`config.mk`:
```
export PLATFORM = ihp-sg13g2
export DESIGN_NAME = car_motion_controller
export DESIGN_NICKNAME = d
export VERILOG_FILES = /design/src/rtl/car_motion_controller.sv
export SDC_FILE = /design/constraint.sdc
export NUM_CORES = 1
export LEC_CHECK = 0
export ABC_AREA = 1
export BUFFER_PORTS_ARGS = -buffer_cell sg13g2_buf_2
export CORE_MARGIN = 25
export CORE_UTILIZATION = 50
export DETAILED_ROUTE_END_ITERATION = 8
export PLACE_DENSITY = 0.71
export SETUP_SLACK_MARGIN = 0.3
export SLEW_MARGIN = 15
export SYNTH_ARGS = -nofsm -noshare
export SYNTH_HDL_FRONTEND = slang
export SYNTH_SLANG_ARGS = --single-unit
```
`constraint.sdc`:
```
create_clock -name clk -period 2.3 [get_ports clk]
set_clock_uncertainty 0.15 [all_clocks]
set_input_delay 0.23 -clock clk [delete_from_list [all_inputs] [get_ports clk]]
set_output_delay 0.23 -clock clk [all_outputs]
set_load 0.01 [all_outputs]
```
`src/rtl/car_motion_controller.sv`:
```
// Lift car motion controller: travels one floor at a time toward a single accepted target,
// raises a one-cycle arrival event, then holds the car until the door has opened and closed.
module car_motion_controller #(
    parameter  int N_FLOORS            = 12,
    parameter  int FLOOR_TRAVEL_CYCLES = 100,
    parameter  int DOOR_SETTLE_CYCLES  = 4,
    localparam int FW                  = $clog2(N_FLOORS)
) (
    input  logic          clk,
    input  logic          reset,
    input  logic          req_valid,
    input  logic [FW-1:0] req_floor,
    output logic          req_ready,
    input  logic          door_open,
    output logic          arrive_pulse,
    output logic [FW-1:0] current_floor,
    output logic          moving,
    output logic          dir_up,
    output logic          req_err,
    output logic          door_fault
);

    localparam int TW = $clog2(FLOOR_TRAVEL_CYCLES + 1);
    localparam int SW = $clog2(DOOR_SETTLE_CYCLES + 1);
    localparam logic [TW-1:0] TRAVEL_LAST = TW'(FLOOR_TRAVEL_CYCLES - 1);
    localparam logic [SW-1:0] SETTLE_LAST = SW'(DOOR_SETTLE_CYCLES - 1);
    localparam logic [FW:0]   FLOOR_LIMIT = (FW + 1)'(N_FLOORS);

    typedef enum logic [1:0] {
        ST_IDLE       = 2'd0,
        ST_MOVE       = 2'd1,
        ST_WAIT_OPEN  = 2'd2,
        ST_WAIT_CLOSE = 2'd3
    } state_t;

    state_t        r_state;
    logic [FW-1:0] r_floor;
    logic [FW-1:0] r_target;
    logic          r_dir_up;
    logic [TW-1:0] r_travel_cnt;
    logic [SW-1:0] r_settle_cnt;
    logic          r_arrive;
    logic          r_req_err;
    logic          r_door_fault;
    logic          r_moving;

    state_t        w_state_nxt;
    logic [FW-1:0] w_floor_nxt;
    logic [FW-1:0] w_target_nxt;
    logic          w_dir_nxt;
    logic [TW-1:0] w_travel_nxt;
    logic [SW-1:0] w_settle_nxt;
    logic          w_arrive_nxt;
    logic          w_err_nxt;
    logic          w_fault_nxt;
    logic [FW-1:0] w_step_floor;
    logic          w_req_ready;

    // The interlock: a request is only taken while parked with the door shut.
    assign w_req_ready = (r_state == ST_IDLE) && !door_open;

    // Next-state and next-output computation for the motion FSM.
    always_comb begin
        w_state_nxt  = r_state;
        w_floor_nxt  = r_floor;
        w_target_nxt = r_target;
        w_dir_nxt    = r_dir_up;
        w_travel_nxt = r_travel_cnt;
        w_settle_nxt = r_settle_cnt;
        w_arrive_nxt = 1'b0;
        w_err_nxt    = 1'b0;
        w_fault_nxt  = 1'b0;
        w_step_floor = r_dir_up ? (r_floor + FW'(1)) : (r_floor - FW'(1));
        case (r_state)
            ST_IDLE: begin
                if (req_valid && w_req_ready) begin
                    if ({1'b0, req_floor} >= FLOOR_LIMIT) begin
                        w_err_nxt = 1'b1;
                    end else if (req_floor == r_floor) begin
                        w_arrive_nxt = 1'b1;
                        w_settle_nxt = '0;
                        w_state_nxt  = ST_WAIT_OPEN;
                    end else begin
                        w_target_nxt = req_floor;
                        w_dir_nxt    = (req_floor > r_floor);
                        w_travel_nxt = '0;
                        w_state_nxt  = ST_MOVE;
                    end
                end else begin
                    w_state_nxt = ST_IDLE;
                end
            end
            ST_MOVE: begin
                if (r_travel_cnt == TRAVEL_LAST) begin
                    w_travel_nxt = '0;
                    w_floor_nxt  = w_step_floor;
                    // Target was range-checked on accept, so stepping cannot run past the shaft.
                    if (w_step_floor == r_target) begin
                        w_arrive_nxt = 1'b1;
                        w_settle_nxt = '0;
                        w_state_nxt  = ST_WAIT_OPEN;
                    end else begin
                        w_state_nxt = ST_MOVE;
                    end
                end else begin
                    w_travel_nxt = r_travel_cnt + TW'(1);
                end
            end
            ST_WAIT_OPEN: begin
                if (door_open) begin
                    w_settle_nxt = '0;
                    w_state_nxt  = ST_WAIT_CLOSE;
                end else if (r_settle_cnt == SETTLE_LAST) begin
                    w_settle_nxt = '0;
                    w_fault_nxt  = 1'b1;
                    w_state_nxt  = ST_IDLE;
                end else begin
                    w_settle_nxt = r_settle_cnt + SW'(1);
                end
            end
            ST_WAIT_CLOSE: begin
                if (!door_open) begin
                    w_state_nxt = ST_IDLE;
                end else begin
                    w_state_nxt = ST_WAIT_CLOSE;
                end
            end
            default: begin
                w_state_nxt = ST_IDLE;
            end
        endcase
    end

    // State and registered outputs; reset drops any target and homes the car to floor 0.
    always_ff @(posedge clk or negedge reset) begin
        if (!reset) begin
            r_state      <= ST_IDLE;
            r_floor      <= '0;
            r_target     <= '0;
            r_dir_up     <= 1'b1;
            r_travel_cnt <= '0;
            r_settle_cnt <= '0;
            r_arrive     <= 1'b0;
            r_req_err    <= 1'b0;
            r_door_fault <= 1'b0;
            r_moving     <= 1'b0;
        end else begin
            r_state      <= w_state_nxt;
            r_floor      <= w_floor_nxt;
            r_target     <= w_target_nxt;
            r_dir_up     <= w_dir_nxt;
            r_travel_cnt <= w_travel_nxt;
            r_settle_cnt <= w_settle_nxt;
            r_arrive     <= w_arrive_nxt;
            r_req_err    <= w_err_nxt;
            r_door_fault <= w_fault_nxt;
            r_moving     <= (w_state_nxt == ST_MOVE);
        end
    end

    assign req_ready     = w_req_ready;
    assign arrive_pulse  = r_arrive;
    assign current_floor = r_floor;
    assign moving        = r_moving;
    assign dir_up        = r_dir_up;
    assign req_err       = r_req_err;
    assign door_fault    = r_door_fault;

endmodule

```
`ihp-sg13g2_excerpts/config.mk`:
```
# From ihp-sg13g2/config.mk (excerpt)
# The design's config.mk overrides what is set with ?=.
export DONT_USE_CELLS += \
sg13g2_lgcp_1 \
sg13g2_sighold \
sg13g2_slgcp_1 \
sg13g2_dfrbp_2
export IO_PLACER_V ?= Metal2
export IO_PLACER_H ?= Metal3
export MIN_ROUTING_LAYER    ?= Metal2
export MAX_ROUTING_LAYER    ?= Metal5
```
`ihp-sg13g2_excerpts/tech.lef`:
```
# From ihp-sg13g2/lef/sg13g2_tech.lef (excerpt)
LAYER Metal1
  TYPE ROUTING ;
  DIRECTION HORIZONTAL ;
  PITCH 0.42 ;
  WIDTH 0.16 ;
END Metal1
LAYER Metal2
  TYPE ROUTING ;
  DIRECTION VERTICAL ;
  PITCH 0.48 ;
  WIDTH 0.20 ;
END Metal2
LAYER Metal3
  TYPE ROUTING ;
  DIRECTION HORIZONTAL ;
  PITCH 0.42 ;
  WIDTH 0.20 ;
END Metal3
LAYER Metal4
  TYPE ROUTING ;
  DIRECTION VERTICAL ;
  PITCH 0.48 ;
  WIDTH 0.20 ;
END Metal4
LAYER Metal5
  TYPE ROUTING ;
  DIRECTION HORIZONTAL ;
  PITCH 0.42 ;
  WIDTH 0.20 ;
END Metal5
# From ihp-sg13g2/lef/sg13g2_stdcell.lef (excerpt)
SITE CoreSite
  CLASS CORE ;
  SIZE 0.48 BY 3.78 ;
END CoreSite
```
`ihp-sg13g2_excerpts/setRC.tcl`:
```
# From ihp-sg13g2/setRC.tcl (excerpt)
# kohm/um and pF/um, for estimates until the routed wires are extracted.
set_layer_rc -layer Metal2 -resistance 2.53519E-03 -capacitance 1.69121E-04
set_layer_rc -layer Metal3 -resistance 1.54329E-03 -capacitance 1.82832E-04
set_layer_rc -layer Metal4 -resistance 6.31424E-04 -capacitance 1.66454E-04
set_layer_rc -layer Metal5 -resistance 6.84051E-04 -capacitance 8.57431E-05
set_wire_rc -signal -resistance 2.07259E-03 -capacitance 1.73072E-04
set_wire_rc -clock -resistance 2.48603E-03 -capacitance 1.44812E-04
```
`ihp-sg13g2_excerpts/cells.lib`:
```
/* Excerpt of the cell library that the flow read, with its values unchanged. It holds, for a
   selection of cell families, the type with the most instances after synthesis of run 1. Some cells
   of the worst setup path after synthesis of run 1 are included. Delay tables are given for some
   arcs of that path, cut to the rows and columns near its slews and loads. Further tables are
   examples, with their first few index points only. Everything else is left out. */
/* ihp-sg13g2/lib/sg13g2_stdcell_typ_1p20V_25C.lib */
library (sg13g2_stdcell_typ_1p20V_25C) {
  delay_model : table_lookup;
  capacitive_load_unit (1,pf);
  leakage_power_unit : "1pW";
  time_unit : "1ns";
  voltage_unit : "1V";
  input_threshold_pct_fall : 50;
  input_threshold_pct_rise : 50;
  nom_temperature : 25;
  nom_voltage : 1.2;
  output_threshold_pct_fall : 50;
  output_threshold_pct_rise : 50;
  slew_lower_threshold_pct_fall : 20;
  slew_lower_threshold_pct_rise : 20;
  slew_upper_threshold_pct_fall : 80;
  slew_upper_threshold_pct_rise : 80;
  operating_conditions (sg13g2_stdcell_typ_1p20V_25C) {
    process : 1;
    temperature : 25;
    voltage : 1.2;
  }
  power_lut_template (POWER_7x7ds1) {
    variable_1 : input_transition_time;
    variable_2 : total_output_net_capacitance;
  }
  lu_table_template (TIMING_DELAY_7x7ds1) {
    variable_1 : input_net_transition;
    variable_2 : total_output_net_capacitance;
  }
  power_lut_template (passive_POWER_7x1ds1) {
    variable_1 : input_transition_time;
  }
  cell (sg13g2_dfrbpq_1) {
    area : 48.9888;
    cell_leakage_power : 510.516;
    pin (Q) {
      direction : "output";
      function : "IQ";
      max_capacitance : 0.3;
      timing () {
        related_pin : "CLK";
        timing_sense : non_unate;
        timing_type : rising_edge;
        cell_rise (TIMING_DELAY_7x7ds1) {
          index_1 ("0.0186, 0.0966");
          index_2 ("0.039, 0.0648");
          values ( \
            "0.264872, 0.336742", \
            "0.303134, 0.374646" \
          );
        }
      }
    }
    pin (CLK) {
      direction : "input";
      capacitance : 0.00276968;
      internal_power () {
        rise_power (passive_POWER_7x1ds1) {
          index_1 ("0.0186, 0.0966");
          values ( \
            "0.0110468, 0.0106605" \
          );
        }
      }
    }
    pin (D) {
      direction : "input";
      capacitance : 0.00141962;
    }
    pin (RESET_B) {
      direction : "input";
      capacitance : 0.00508666;
    }
    ff (IQ,IQN) {
      clear : "RESET_B'";
      clocked_on : "CLK";
      next_state : "D";
    }
  }
  cell (sg13g2_inv_1) {
    area : 5.4432;
    cell_leakage_power : 63.0032;
    pin (Y) {
      direction : "output";
      function : "!(A)";
      max_capacitance : 0.3;
    }
    pin (A) {
      direction : "input";
      capacitance : 0.00286745;
    }
  }
  cell (sg13g2_nand2_1) {
    area : 7.2576;
    cell_leakage_power : 81.2456;
    pin (Y) {
      direction : "output";
      function : "!(A*B)";
      max_capacitance : 0.3;
      timing () {
        related_pin : "A";
        timing_sense : negative_unate;
        timing_type : combinational;
        cell_rise (TIMING_DELAY_7x7ds1) {
          index_1 ("0.0186, 0.0966, 0.174");
          index_2 ("0.001, 0.0234");
          values ( \
            "0.022718, 0.0868603", \
            "0.0437056, 0.129513", \
            "0.0541793, 0.163308" \
          );
        }
        cell_fall (TIMING_DELAY_7x7ds1) {
          index_1 ("0.0186, 0.0966");
          index_2 ("0.001, 0.0234, 0.039");
          values ( \
            "0.0301493, 0.124142, 0.187883", \
            "0.0529312, 0.165599, 0.230177" \
          );
        }
      }
      timing () {
        related_pin : "B";
        timing_sense : negative_unate;
        timing_type : combinational;
        cell_rise (TIMING_DELAY_7x7ds1) {
          index_1 ("0.0966, 0.174");
          index_2 ("0.001, 0.0234");
          values ( \
            "0.0522366, 0.133473", \
            "0.0659379, 0.1681" \
          );
        }
      }
      internal_power () {
        related_pin : "B";
        rise_power (POWER_7x7ds1) {
          index_1 ("0.0186, 0.0966");
          index_2 ("0.001, 0.0234, 0.039");
          values ( \
            "0.00191815, 0.00206323, 0.00203896", \
            "0.00176814, 0.00192937, 0.00193448" \
          );
        }
      }
    }
    pin (A) {
      direction : "input";
      capacitance : 0.00288593;
    }
    pin (B) {
      direction : "input";
      capacitance : 0.00297812;
    }
  }
  cell (sg13g2_nand2_2) {
    area : 10.8864;
    pin (Y) {
      direction : "output";
      function : "!(A*B)";
      max_capacitance : 0.6;
      timing () {
        related_pin : "A";
        timing_sense : negative_unate;
        timing_type : combinational;
        cell_fall (TIMING_DELAY_7x7ds1) {
          index_1 ("0.0186, 0.0966");
          index_2 ("0.001, 0.0468, 0.078");
          values ( \
            "0.027759, 0.128487, 0.194985", \
            "0.0486642, 0.169885, 0.237191" \
          );
        }
      }
    }
    pin (A) {
      direction : "input";
      capacitance : 0.00559162;
    }
    pin (B) {
      direction : "input";
      capacitance : 0.00571313;
    }
  }
  cell (sg13g2_nand4_1) {
    area : 10.8864;
    pin (Y) {
      direction : "output";
      function : "!(A*B*C*D)";
      max_capacitance : 0.3;
      timing () {
        related_pin : "B";
        timing_sense : negative_unate;
        timing_type : combinational;
        cell_fall (TIMING_DELAY_7x7ds1) {
          index_1 ("0.174, 0.3294");
          index_2 ("0.001, 0.0234, 0.039");
          values ( \
            "0.115536, 0.311595, 0.435433", \
            "0.142168, 0.366828, 0.495835" \
          );
        }
      }
    }
    pin (A) {
      direction : "input";
      capacitance : 0.00287103;
    }
    pin (B) {
      direction : "input";
      capacitance : 0.00301034;
    }
    pin (C) {
      direction : "input";
      capacitance : 0.00302907;
    }
    pin (D) {
      direction : "input";
      capacitance : 0.00299934;
    }
  }
}
```
Use of the excerpt's cells after synthesis of run 1
Instances and area
  nand2_1: number 31, area 225.0 sq um
  dfrbpq_1: number 25, area 1224.7 sq um
  inv_1: number 21, area 114.3 sq um
  nand2_2: number 13, area 141.5 sq um
  nand4_1: number 4, area 43.5 sq um
  types not in the excerpt (20): number 83, area 823.7 sq um
  all cells: number 177, area 2572.7 sq um

Cell delays on the worst setup path before layout of run 1
OpenSTA, ideal clock, no wires.
Start of the path
  path kind: reg2reg
  clock arrival at the launching flip-flop: 0.0000 ns
Arc by arc
  dfrbpq_1: pins CLK -> Q, edges rise -> rise, slew at the input 0.0000 ns, fanout 8, load 0.0482 pF, arc delay 0.2814 ns, arrival at the output 0.2814 ns
  nand4_1: pins B -> Y, edges rise -> fall, slew at the input 0.2024 ns, fanout 2, load 0.0057 pF, arc delay 0.1628 ns, arrival at the output 0.4442 ns
  nand2_1: pins B -> Y, edges fall -> rise, slew at the input 0.1204 ns, fanout 1, load 0.0057 pF, arc delay 0.0748 ns, arrival at the output 0.5190 ns
  nand2_2: pins A -> Y, edges rise -> fall, slew at the input 0.0555 ns, fanout 2, load 0.0057 pF, arc delay 0.0490 ns, arrival at the output 0.5680 ns
  nand2_1: pins A -> Y, edges fall -> rise, slew at the input 0.0363 ns, fanout 2, load 0.0060 pF, arc delay 0.0430 ns, arrival at the output 0.6109 ns
  nand2_1: pins A -> Y, edges rise -> fall, slew at the input 0.0492 ns, fanout 1, load 0.0055 pF, arc delay 0.0594 ns, arrival at the output 0.6703 ns
  nand2_2: pins A -> Y, edges fall -> rise, slew at the input 0.0486 ns, fanout 2, load 0.0062 pF, arc delay 0.0362 ns, arrival at the output 0.7065 ns
  nand3_1: pins B -> Y, edges rise -> fall, slew at the input 0.0366 ns, fanout 2, load 0.0059 pF, arc delay 0.0893 ns, arrival at the output 0.7958 ns
  nand2_1: pins A -> Y, edges fall -> rise, slew at the input 0.0831 ns, fanout 1, load 0.0057 pF, arc delay 0.0572 ns, arrival at the output 0.8530 ns
  nand2_2: pins A -> Y, edges rise -> fall, slew at the input 0.0458 ns, fanout 3, load 0.0085 pF, arc delay 0.0528 ns, arrival at the output 0.9058 ns
  nand2_1: pins A -> Y, edges fall -> rise, slew at the input 0.0424 ns, fanout 1, load 0.0029 pF, arc delay 0.0352 ns, arrival at the output 0.9410 ns
  nand2_1: pins A -> Y, edges rise -> fall, slew at the input 0.0288 ns, fanout 1, load 0.0014 pF, arc delay 0.0350 ns, arrival at the output 0.9760 ns
End of the path
  arrival time: 0.9760 ns
  data required time: 2.0311 ns
  slack: 1.0550 ns

==> qor.txt, run 1 <==
Status: completed
Setup crit end kind: flip-flop
Post-synth top area share: 0.476
Final Setup Violations: 0
Crit-path cells: nand4_1, nand2_1, nand2_2, nand2_1, nand2_1, nand2_2, nand3_1, nand2_1, nand2_2, nand2_1, nand2_1
Syn Std Cell Area: 0.00257 mm²
Largest family of logic cells by synthesized area: simple AND/OR/NAND/NOR gates
DRT Metal2 WL: 2290 µm
Worst path max stage delay: 0.32 ns
GR Util All Layers: 0.0425
Worst hold start: req_floor[2]
CTS sink count: 25
Commonest non-fill, non-tap cell in the layout: nand2_1
Post-CTS Setup Repair Bufs: 0
Routability cong.: 0.477
Max-Cap Viols: 0
Most used DFF post-synth: dfrbpq_1
Fin. max-slew vios: 0
DIE AREA: 0.0148 mm²
CTS Root Buffer Type: buf_4
Worst Path Required: 2.23 ns
Share of layout cells above drive strength 1: 0.263
Unrepaired setup endpoints after global routing: no
Drt drc: 0
Flip-flop and latch count after synthesis: 25
DR WL/cell: 20.6 µm
Via Count: 1229
Syn avg cell area: 14.5 µm²
Pre-antenna DRT Iters: 4
FMAX: 0.710 GHz
CP max FO: 8
WHS: 0.0644 ns
Height of the die: 122 µm
Final period utilization: 0.613
Worst R2R Path Depth: 11
Via density: 6.00
Num CTS Buffers: 5
Synth cell types: 25
Core area: 0.00483 mm²
Post-DRT Antenna Nets: 0
Tapcells: 0
Arr. time, crit path: 1.34 ns
R2R Setup Slk: 0.89 ns
P&R area growth vs syn: 9.66%
Relative slew margins: 0.897
Placed inst area: 0.00273 mm²
Post-synth top area cell: dfrbpq_1
CP max-delay cell: dfrbpq_1
Antenna violations before repair: 0
Die width: 122 µm
Global-route wire length before repair: 6910 µm
Total gr overflow: 0
Worst Hold Path EP: req_err
Fin crit period: 1.41 ns
Hold path depth: 3
Clock transition at path regs: 0.05 ns
Final Cell Area: 0.00282 mm²
Nets: 212
Post-CTS Resized: 0
# fillers: 280
Clock latency on the worst-skew pair: 0.19 ns
Largest net degree at the start of global routing: 9
Crit start category: flip-flop
DRT Wirelength: 4230 µm
Multiplexer area fraction after synthesis: 0.00776
Yosys warning total: 1
Metal3 WL post-DR: 1770 µm
Leakage Power: 137 nW
Buffers added on ports: 17
Iteration-0 DRC Markers: 63
Max-fanout violation count: 0
Max IR drop VDD: 4710 µV
Max clock buf depth: 2
FP Rows: 18
Buf+Inv Stages, Crit Path: 0
WS Path Type: flip-flop to flip-flop
Commonest non-fill, non-tap cells in the layout: nand2_1 (31), dfrbpq_1 (25), inv_1 (24), buf_2 (17)
Simple-Gate Fraction of Synth Area: 0.330
Initial Util: 0.532
Post-Syn Nets: 185
Overall Power: 1.40 mW
FF-to-FF Start: current_floor[0]
Actual slew at the worst max-slew pin: 0.258 ns
Setup TNS: 0 ns
Top-level I/O count: 18
Crit Reg-Reg Endpoint: r_settle_cnt[1]
Pre-CTS WS: 0.857 ns
PwrDens: 497 mW/mm²
Hold Buf Count CTS: 0
Diode count: 0
Area contributors post-synth: dfrbpq_1 (48%), nand2_1 (8.7%), nand2_2 (5.5%)
Post-synthesis compound-gate area fraction: 0.0846
XOR/XNOR share of the synthesized area: 0.0169
Worst min-delay path category: input port to flip-flop
Syn Inst Count: 177
Vias in the first global route: 1195
Setup WS post-layout: 0.891 ns
Hold Vio Cnt, Final: 0
Crit-path leading delay family: simple AND/OR/NAND/NOR gates
Dpl hpwl: 3390 µm
Top cell by count, worst path: nand2_1
Post-synthesis sequential area ratio: 0.476
TritonCTS clock tree: done
CTS HTree Levels: 2
WL Metal4: 166 µm
-- state kept, by name, summed over array words and instances (netlist names) --
signal and count:
r_travel_cnt 7, current_floor 4, r_target 4, r_settle_cnt 3, r_state 2, arrive_pulse 1, dir_up 1, door_fault 1
moving 1, req_err 1
-- Yosys cell counts, types with 2 or more instances --
cell,count
nand2_1,31
dfrbpq_1,25
inv_1,21
nand3_1,14
nor2_1,14
nand2_2,13
o21ai_1,13
a21oi_1,7
inv_2,5
nor2_2,5
inv_4,4
nand2b_1,4
nand4_1,4
nor3_1,3
a22oi_1,2
nor4_2,2
xnor2_1,2
-- kinds of logic after synthesis --
kind of cell	Yosys count
muxes	1
buffers and inverters	31
AOI/OAI and AO/OA	23
and+or+nand+nor	94
DFF	25
xor gates and xnor gates	3
-- per-layer routing --
metal	part of all wire	vias up	global-route usage
Metal1	-	641	-
Metal2	0.54	552	0.113
Metal3	0.42	36	0.0630
Metal4	0.039	0	0
Metal5	0	-	0
-- worst max path at each step --
stage	from	slack [ns]	end	cells after the start
finish	current_floor[0]	0.89	r_settle_cnt[1]	11
detailed placement	req_floor[2]	0.86	dir_up	8
global placement	req_floor[2]	0.89	dir_up	8
global route	current_floor[0]	0.74	r_settle_cnt[1]	11
CTS	current_floor[0]	0.88	r_settle_cnt[1]	11
floorplan	current_floor[0]	1.06	r_settle_cnt[0]	11
-- layout make-up --
| class | count | area, µm² | area share |
|---|---|---|---|
| flip-flops and latches | 25 | 1220 | 0.434 |
| repair buffers | 21 | 183 | 0.0650 |
| clock buffers | 5 | 72.6 | 0.0257 |
| multi-input cells | 121 | 1130 | 0.401 |
| inverters | 30 | 194 | 0.0688 |
| clock inverters | 3 | 16.3 | 0.00579 |
-- tightest hold or removal path, cell delays in order --
cell    delay [ns]
buf_2         0.08
inv_4         0.03
nor3_1        0.03
-- where the power goes --
group	switching (mW)	internal, mW
registers	0.0677	0.756
logic	0.248	0.158
clock network	0.0890	0.0841
-- per-stage QoR --
| stage | std cells | utilization |
|---|---|---|
| after detailed placement | 197 | 0.565 |
| after global routing | 205 | 0.584 |
| after floorplan | 177 | - |
| after CTS | 205 | 0.584 |
| final | 205 | 0.584 |
| after global placement | 197 | 0.565 |
No activity file was read; power rests on OpenSTA's default activity.
==> inputs of run 2 (changes only) <==
Settings changed: PLACE_DENSITY 0.71 to 0.74.
Clock period 2.3 ns to 1.2 ns, I/O delays scaled along.
==> qor.txt, run 2 (synthesis results as in run 1) <==
Unrepaired setup endpoints after global routing: yes (was no)
GR Util All Layers: 0.0491 (was 0.0425)
DR WL/cell: 21.2 µm (was 20.6 µm)
Arr. time, crit path: 1.32 ns (was 1.34 ns)
Post-DRT Antenna Nets: 0 (unchanged)
FF-to-FF Start: current_floor[1] (was current_floor[0])
Dpl hpwl: 3820 µm (was 3390 µm)
Routability cong.: 0.474 (was 0.477)
Pre-antenna DRT Iters: 4 (unchanged)
Failing checks: hold timing, setup timing
Setup WS post-layout: -0.190 ns (was 0.891 ns)
CTS Root Buffer Type: buf_4 (unchanged)
Actual slew at the worst max-slew pin: 0.252 ns (was 0.258 ns)
Global-route wire length before repair: 7980 µm (was 6910 µm)
Diode count: 0 (unchanged)
Worst min-delay path category: input port to flip-flop (unchanged)
WHS: -0.0444 ns (was 0.0644 ns)
Worst R2R Path Depth: 11 (unchanged)
Nets: 279 (was 212)
Num CTS Buffers: 5 (unchanged)
Share of layout cells above drive strength 1: 0.327 (was 0.263)
Clock transition at path regs: 0.05 ns (about the same)
Hold Vio Cnt, Final: 1 (was 0)
Die width: 122 µm (unchanged)
Max IR drop VDD: 12800 µV (was 4710 µV)
FP Rows: 18 (unchanged)
Crit-path leading delay family: simple AND/OR/NAND/NOR gates (unchanged)
Vias in the first global route: 1383 (was 1195)
Leakage Power: 108 nW (was 137 nW)
Max-fanout violation count: 0 (unchanged)
Largest net degree at the start of global routing: 9 (unchanged)
CP max FO: 5 (was 8)
CTS sink count: 25 (unchanged)
Placed cells: 227 (was 197)
Drt drc: 0 (unchanged)
Final core area utilization: 0.732 (was 0.584)
CTS HTree Levels: 2 (unchanged)
Top-level I/O count: 18 (unchanged)
Height of the die: 122 µm (unchanged)
PwrDens: 853 mW/mm² (was 497 mW/mm²)
Core area: 0.00483 mm² (unchanged)
Max-Cap Viols: 0 (unchanged)
Max clock buf depth: 2 (unchanged)
Crit-path cells: buf_8, inv_8, nand4_1, nand3_1, nand3_1, nand2_2, nand3_1, nand2_1, nand2_2, nand2_1, nand2_1 (was nand4_1, nand2_1, nand2_2, nand2_1, nand2_1, nand2_2, nand3_1, nand2_1, nand2_2, nand2_1, nand2_1)
Via density: 5.56 (was 6.00)
DRT Wirelength: 5770 µm (was 4230 µm)
TritonCTS clock tree: done (unchanged)
Total gr overflow: 0 (unchanged)
Crit start category: flip-flop (unchanged)
P&R area growth vs syn: 37.6% (was 9.66%)
Fin cells: 272 (was 205)
Worst Hold Path EP: req_err (unchanged)
Iteration-0 DRC Markers: 111 (was 63)
Max FFs per register: 7 (unchanged)
FMAX: 0.719 GHz (was 0.710 GHz)
WS Path Type: flip-flop to flip-flop (unchanged)
Commonest non-fill, non-tap cells in the layout: buf_1 (56), nand2_1 (24), inv_1 (23), buf_2 (22), nand2_2 (20) (was nand2_1 (31), dfrbpq_1 (25), inv_1 (24), buf_2 (17))
Top reg by flops: r_travel_cnt (unchanged)
Relative slew margins: 0.899 (was 0.897)
Worst Path Required: 1.13 ns (was 2.23 ns)
Final period utilization: 1.16 (was 0.613)
Antenna violations before repair: 0 (unchanged)
Commonest non-fill, non-tap cell in the layout: buf_1 (was nand2_1)
Initial Util: 0.532 (unchanged)
Buffers added on ports: 17 (unchanged)
Final Setup Violations: 20 (was 0)
Worst path max stage delay: 0.23 ns (was 0.32 ns)
# fillers: 217 (was 280)
CP max-delay cell: dfrbpq_2 (was dfrbpq_1)
Buf+Inv Stages, Crit Path: 2 (was 0)
Setup crit end kind: flip-flop (unchanged)
R2R Setup Slk: -0.19 ns (was 0.89 ns)
Crit Reg-Reg Endpoint: r_settle_cnt[2] (was r_settle_cnt[1])
Placed inst area: 0.00298 mm² (was 0.00273 mm²)
Tapcells: 0 (unchanged)
Final Cell Area: 0.00354 mm² (was 0.00282 mm²)
Fin. max-slew vios: 0 (unchanged)
Worst hold start: req_valid (was req_floor[2])
DIE AREA: 0.0148 mm² (unchanged)
Hold path depth: 3 (unchanged)
Via Count: 1511 (was 1229)
Clock latency on the worst-skew pair: 0.19 ns (about the same)
Status: complete, but fails checks (was completed)
Fin crit period: 1.39 ns (was 1.41 ns)
-- run 2: how the worst max path moves through the flow --
stage                     start               to  slack, ns  cells past startpoint
2_1_floorplan  current_floor[2]           dir_up       0.04                      6
3_3_place_gp             dir_up  r_settle_cnt[0]      -0.08                     11
3_5_place_dp             dir_up  r_settle_cnt[2]      -0.13                     11
4_1_cts                  dir_up  r_settle_cnt[2]      -0.15                     12
5_1_grt        current_floor[1]  r_settle_cnt[1]      -0.28                     13
6_report       current_floor[1]  r_settle_cnt[2]      -0.19                     11
-- run 2: area by class of cell --
class / count / area [µm²] / area share
inverter: 30 / 207 / 0.0584
clock buffer: 5 / 72.6 / 0.0205
multi-input combinational: 121 / 1190 / 0.336
timing repair buffer: 88 / 813 / 0.230
clock inverter: 3 / 16.3 / 0.00461
sequential: 25 / 1240 / 0.351
-- run 2: metal layers --
| layer | track usage | routed length [µm] |
|---|---|---|
| Metal5 | 0 | 0 |
| Metal4 | 0 | 328 |
| Metal3 | 0.0751 | 2200 |
| Metal2 | 0.127 | 3240 |
-- run 2: worst min-delay path: stages --
cell and delay (ns):
buf_2 0.06, nand2_1 0.05, nor3_1 0.04
-- run 2: through the flow --
step           hold slack [ns]  setup WS (ns)  setup TNS, ns  power [mW]
2_1_floorplan           0.0561         0.0355              0        2.17
3_3_place_gp             0.135        -0.0770         -0.302        2.41
3_5_place_dp             0.139         -0.132         -0.963        2.46
4_1_cts                -0.0471         -0.146          -1.49        2.88
5_1_grt                -0.0459         -0.281          -4.37        3.19
6_report               -0.0444         -0.190          -2.14        3.02
-- run 2: report_power, final --
part / internal (mW) / switching [mW]
clock: 0.162 / 0.187
combinational: 0.469 / 0.615
sequential: 1.46 / 0.126
total: 2.09 / 0.928
-- run 2: repair_timing --
item,CTS,global route
pin swaps,9,10
setup endpoints to repair,27,28
hold buffers,2,2
resized for setup,9,20
endpoints found under the hold margin,3,2
setup buffers,20,13
==> inputs of run 3 (changes only) <==
Settings changed: CELL_PAD_IN_SITES_DETAIL_PLACEMENT set to 1, CELL_PAD_IN_SITES_GLOBAL_PLACEMENT set to 2, CORE_UTILIZATION 50 to 33, PLACE_DENSITY 0.74 to not set, PLACE_DENSITY_LB_ADDON set to 0.1.
==> qor.txt, run 3 (synthesis results as in run 1) <==
Worst min-delay path category: input port to flip-flop (unchanged)
TritonCTS clock tree: done (unchanged)
Final period utilization: 1.12 (was 1.16)
Total gr overflow: 0 (unchanged)
FMAX: 0.744 GHz (was 0.719 GHz)
DR WL/cell: 21.4 µm (was 21.2 µm)
Top reg by flops: r_travel_cnt (unchanged)
Tapcells: 0 (unchanged)
Post-DRT Antenna Nets: 0 (unchanged)
Pre-antenna DRT Iters: 4 (unchanged)
Actual slew at the worst max-slew pin: 0.201 ns (was 0.252 ns)
Max FFs per register: 7 (unchanged)
DIE AREA: 0.0191 mm² (was 0.0148 mm²)
FF-to-FF Start: current_floor[2] (was current_floor[1])
Max-fanout violation count: 0 (unchanged)
Clock transition at path regs: 0.05 ns (about the same)
Buffers added on ports: 17 (unchanged)
Seq pwr share: 0.522 (was 0.526)
Worst hold start: req_valid (unchanged)
Final Setup Violations: 19 (was 20)
Unrepaired setup endpoints after global routing: yes (unchanged)
Via density: 5.34 (was 5.56)
Arr. time, crit path: 1.27 ns (was 1.32 ns)
Net Sw Power: 921 µW (was 928 µW)
Share of layout cells above drive strength 1: 0.375 (was 0.327)
Net Sw Frac: 0.304 (was 0.307)
Relative slew margins: 0.920 (was 0.899)
Max-Cap Viols: 0 (unchanged)
Via Count: 1368 (was 1511)
Crit Reg-Reg Endpoint: r_travel_cnt[6] (was r_settle_cnt[2])
Clock latency on the worst-skew pair: 0.20 ns (was 0.19 ns)
Max clock buf depth: 2 (unchanged)
Worst Hold Path EP: req_err (unchanged)
Max IR drop VDD: 9850 µV (was 12800 µV)
CTS sink count: 25 (unchanged)
Fin. max-slew vios: 0 (unchanged)
GR Util All Layers: 0.0396 (was 0.0491)
Clk pwr share: 0.118 (was 0.115)
Iteration-0 DRC Markers: 64 (was 111)
Largest net degree at the start of global routing: 9 (unchanged)
Crit start category: flip-flop (unchanged)
Nets: 263 (was 279)
CTS Root Buffer Type: buf_4 (unchanged)
Diode count: 0 (unchanged)
Initial Util: 0.352 (was 0.532)
Dpl hpwl: 4220 µm (was 3820 µm)
R2R Setup Slk: -0.14 ns (was -0.19 ns)
Height of the die: 138 µm (was 122 µm)
CP max-delay cell: dfrbpq_2 (unchanged)
Commonest non-fill, non-tap cells in the layout: buf_1 (38), nand2_2 (24), inv_1 (23), buf_2 (22), nand2_1 (20) (was buf_1 (56), nand2_1 (24), inv_1 (23), buf_2 (22), nand2_2 (20))
Die width: 138 µm (was 122 µm)
P&R area growth vs syn: 34.1% (was 37.6%)
Worst path max stage delay: 0.23 ns (about the same)
Commonest non-fill, non-tap cell in the layout: buf_1 (unchanged)
Num CTS Buffers: 5 (unchanged)
Status: complete, but fails checks (unchanged)
Fin cells: 256 (was 272)
Global-route wire length before repair: 8760 µm (was 7980 µm)
Routability cong.: 0.473 (was 0.474)
Top-level I/O count: 18 (unchanged)
Placed inst area: 0.00299 mm² (was 0.00298 mm²)
WHS: -0.0548 ns (was -0.0444 ns)
Crit-path cells: inv_4, nor2_2, nor4_2, nand4_1, buf_2, nand2_2, buf_1, a22oi_1, o21ai_1 (was buf_8, inv_8, nand4_1, nand3_1, nand3_1, nand2_2, nand3_1, nand2_1, nand2_2, nand2_1, nand2_1)
Final Cell Area: 0.00345 mm² (was 0.00354 mm²)
Comb power frac: 0.360 (was 0.359)
Int Power: 2.11 mW (was 2.09 mW)
Worst R2R Path Depth: 9 (was 11)
Hold Buf Count CTS: 3 (was 2)
Placed cells: 227 (unchanged)
FP Rows: 22 (was 18)
Leakage Power: 234 nW (was 108 nW)
Hold Vio Cnt, Final: 1 (unchanged)
CP max FO: 6 (was 5)
Final core area utilization: 0.472 (was 0.732)
WS Path Type: flip-flop to flip-flop (unchanged)
Vias in the first global route: 1437 (was 1383)
Failing checks: hold timing, setup timing (unchanged)
Antenna violations before repair: 0 (unchanged)
Core area: 0.00730 mm² (was 0.00483 mm²)
Setup WS post-layout: -0.144 ns (was -0.190 ns)
Hold path depth: 3 (unchanged)
DRT Wirelength: 5470 µm (was 5770 µm)
CTS HTree Levels: 2 (unchanged)
Pre-CTS WS: -0.177 ns (was -0.132 ns)
Fin crit period: 1.34 ns (was 1.39 ns)
Drt drc: 0 (unchanged)
Worst Path Required: 1.12 ns (was 1.13 ns)
PwrDens: 878 mW/mm² (was 853 mW/mm²)
Setup crit end kind: flip-flop (unchanged)
-- run 3: timing repair --
item                                   in CTS  in global routing
gates resized for setup                    18                 16
cloned                                      0                  0
setup endpoints to repair                  27                 33
setup buffers                               8                 10
pin swaps                                   5                 13
endpoints found under the hold margin       7                  2
-- run 3: how the worst max path moves through the flow --
stage | slack (ns) | endpoint | start
after global placement | -0.14 | r_target[1] | current_floor[0]
after floorplan | 0.04 | dir_up | current_floor[2]
final | -0.14 | r_travel_cnt[6] | current_floor[2]
after CTS | -0.14 | moving | current_floor[2]
after detailed placement | -0.18 | r_travel_cnt[5] | current_floor[2]
after global routing | -0.26 | r_travel_cnt[6] | current_floor[2]
-- run 3: power groups by stage --
stage	Combinational [mW]	Sequential (mW)	Clock (mW)
5_1_grt	1.23	1.60	0.397
2_1_floorplan	0.599	1.57	0
6_report	1.09	1.58	0.358
4_1_cts	0.973	1.57	0.367
3_3_place_gp	0.885	1.57	0
3_5_place_dp	0.922	1.58	0
-- run 3: metrics by stage --
step / power, mW / TNS (ns) / hold WS, ns
6_report: 3.03 / -1.98 / -0.0548
5_1_grt: 3.23 / -4.00 / -0.0581
4_1_cts: 2.91 / -1.99 / -0.0565
3_5_place_dp: 2.50 / -2.31 / 0.137
3_3_place_gp: 2.46 / -1.87 / 0.131
2_1_floorplan: 2.17 / 0 / 0.0561
-- run 3: final cells by class --
| type | count | area [µm²] |
|---|---|---|
| flip-flops and latches | 25 | 1240 |
| fillers | 544 | 3850 |
| inverters | 30 | 196 |
| clock inverters | 3 | 16.3 |
| clock buffers | 5 | 72.6 |
| multi-input cells | 121 | 1210 |
| repair buffers | 72 | 719 |
-- run 3: metal layers --
layer,up-vias,wire (µm),GRT usage
Metal1,747,-,-
Metal2,619,3190,0.100
Metal3,2,2270,0.0624
Metal4,0,9,0
Metal5,-,0,0
-- run 3: critical path, delay by kind of cell, from the launching register on --
kind / cells / cell delay [ns]
AND/OR/NAND/NOR: 4 / 0.41
buffers and inverters: 3 / 0.25
flip-flops: 1 / 0.23
AO/OA/AOI/OAI: 2 / 0.18
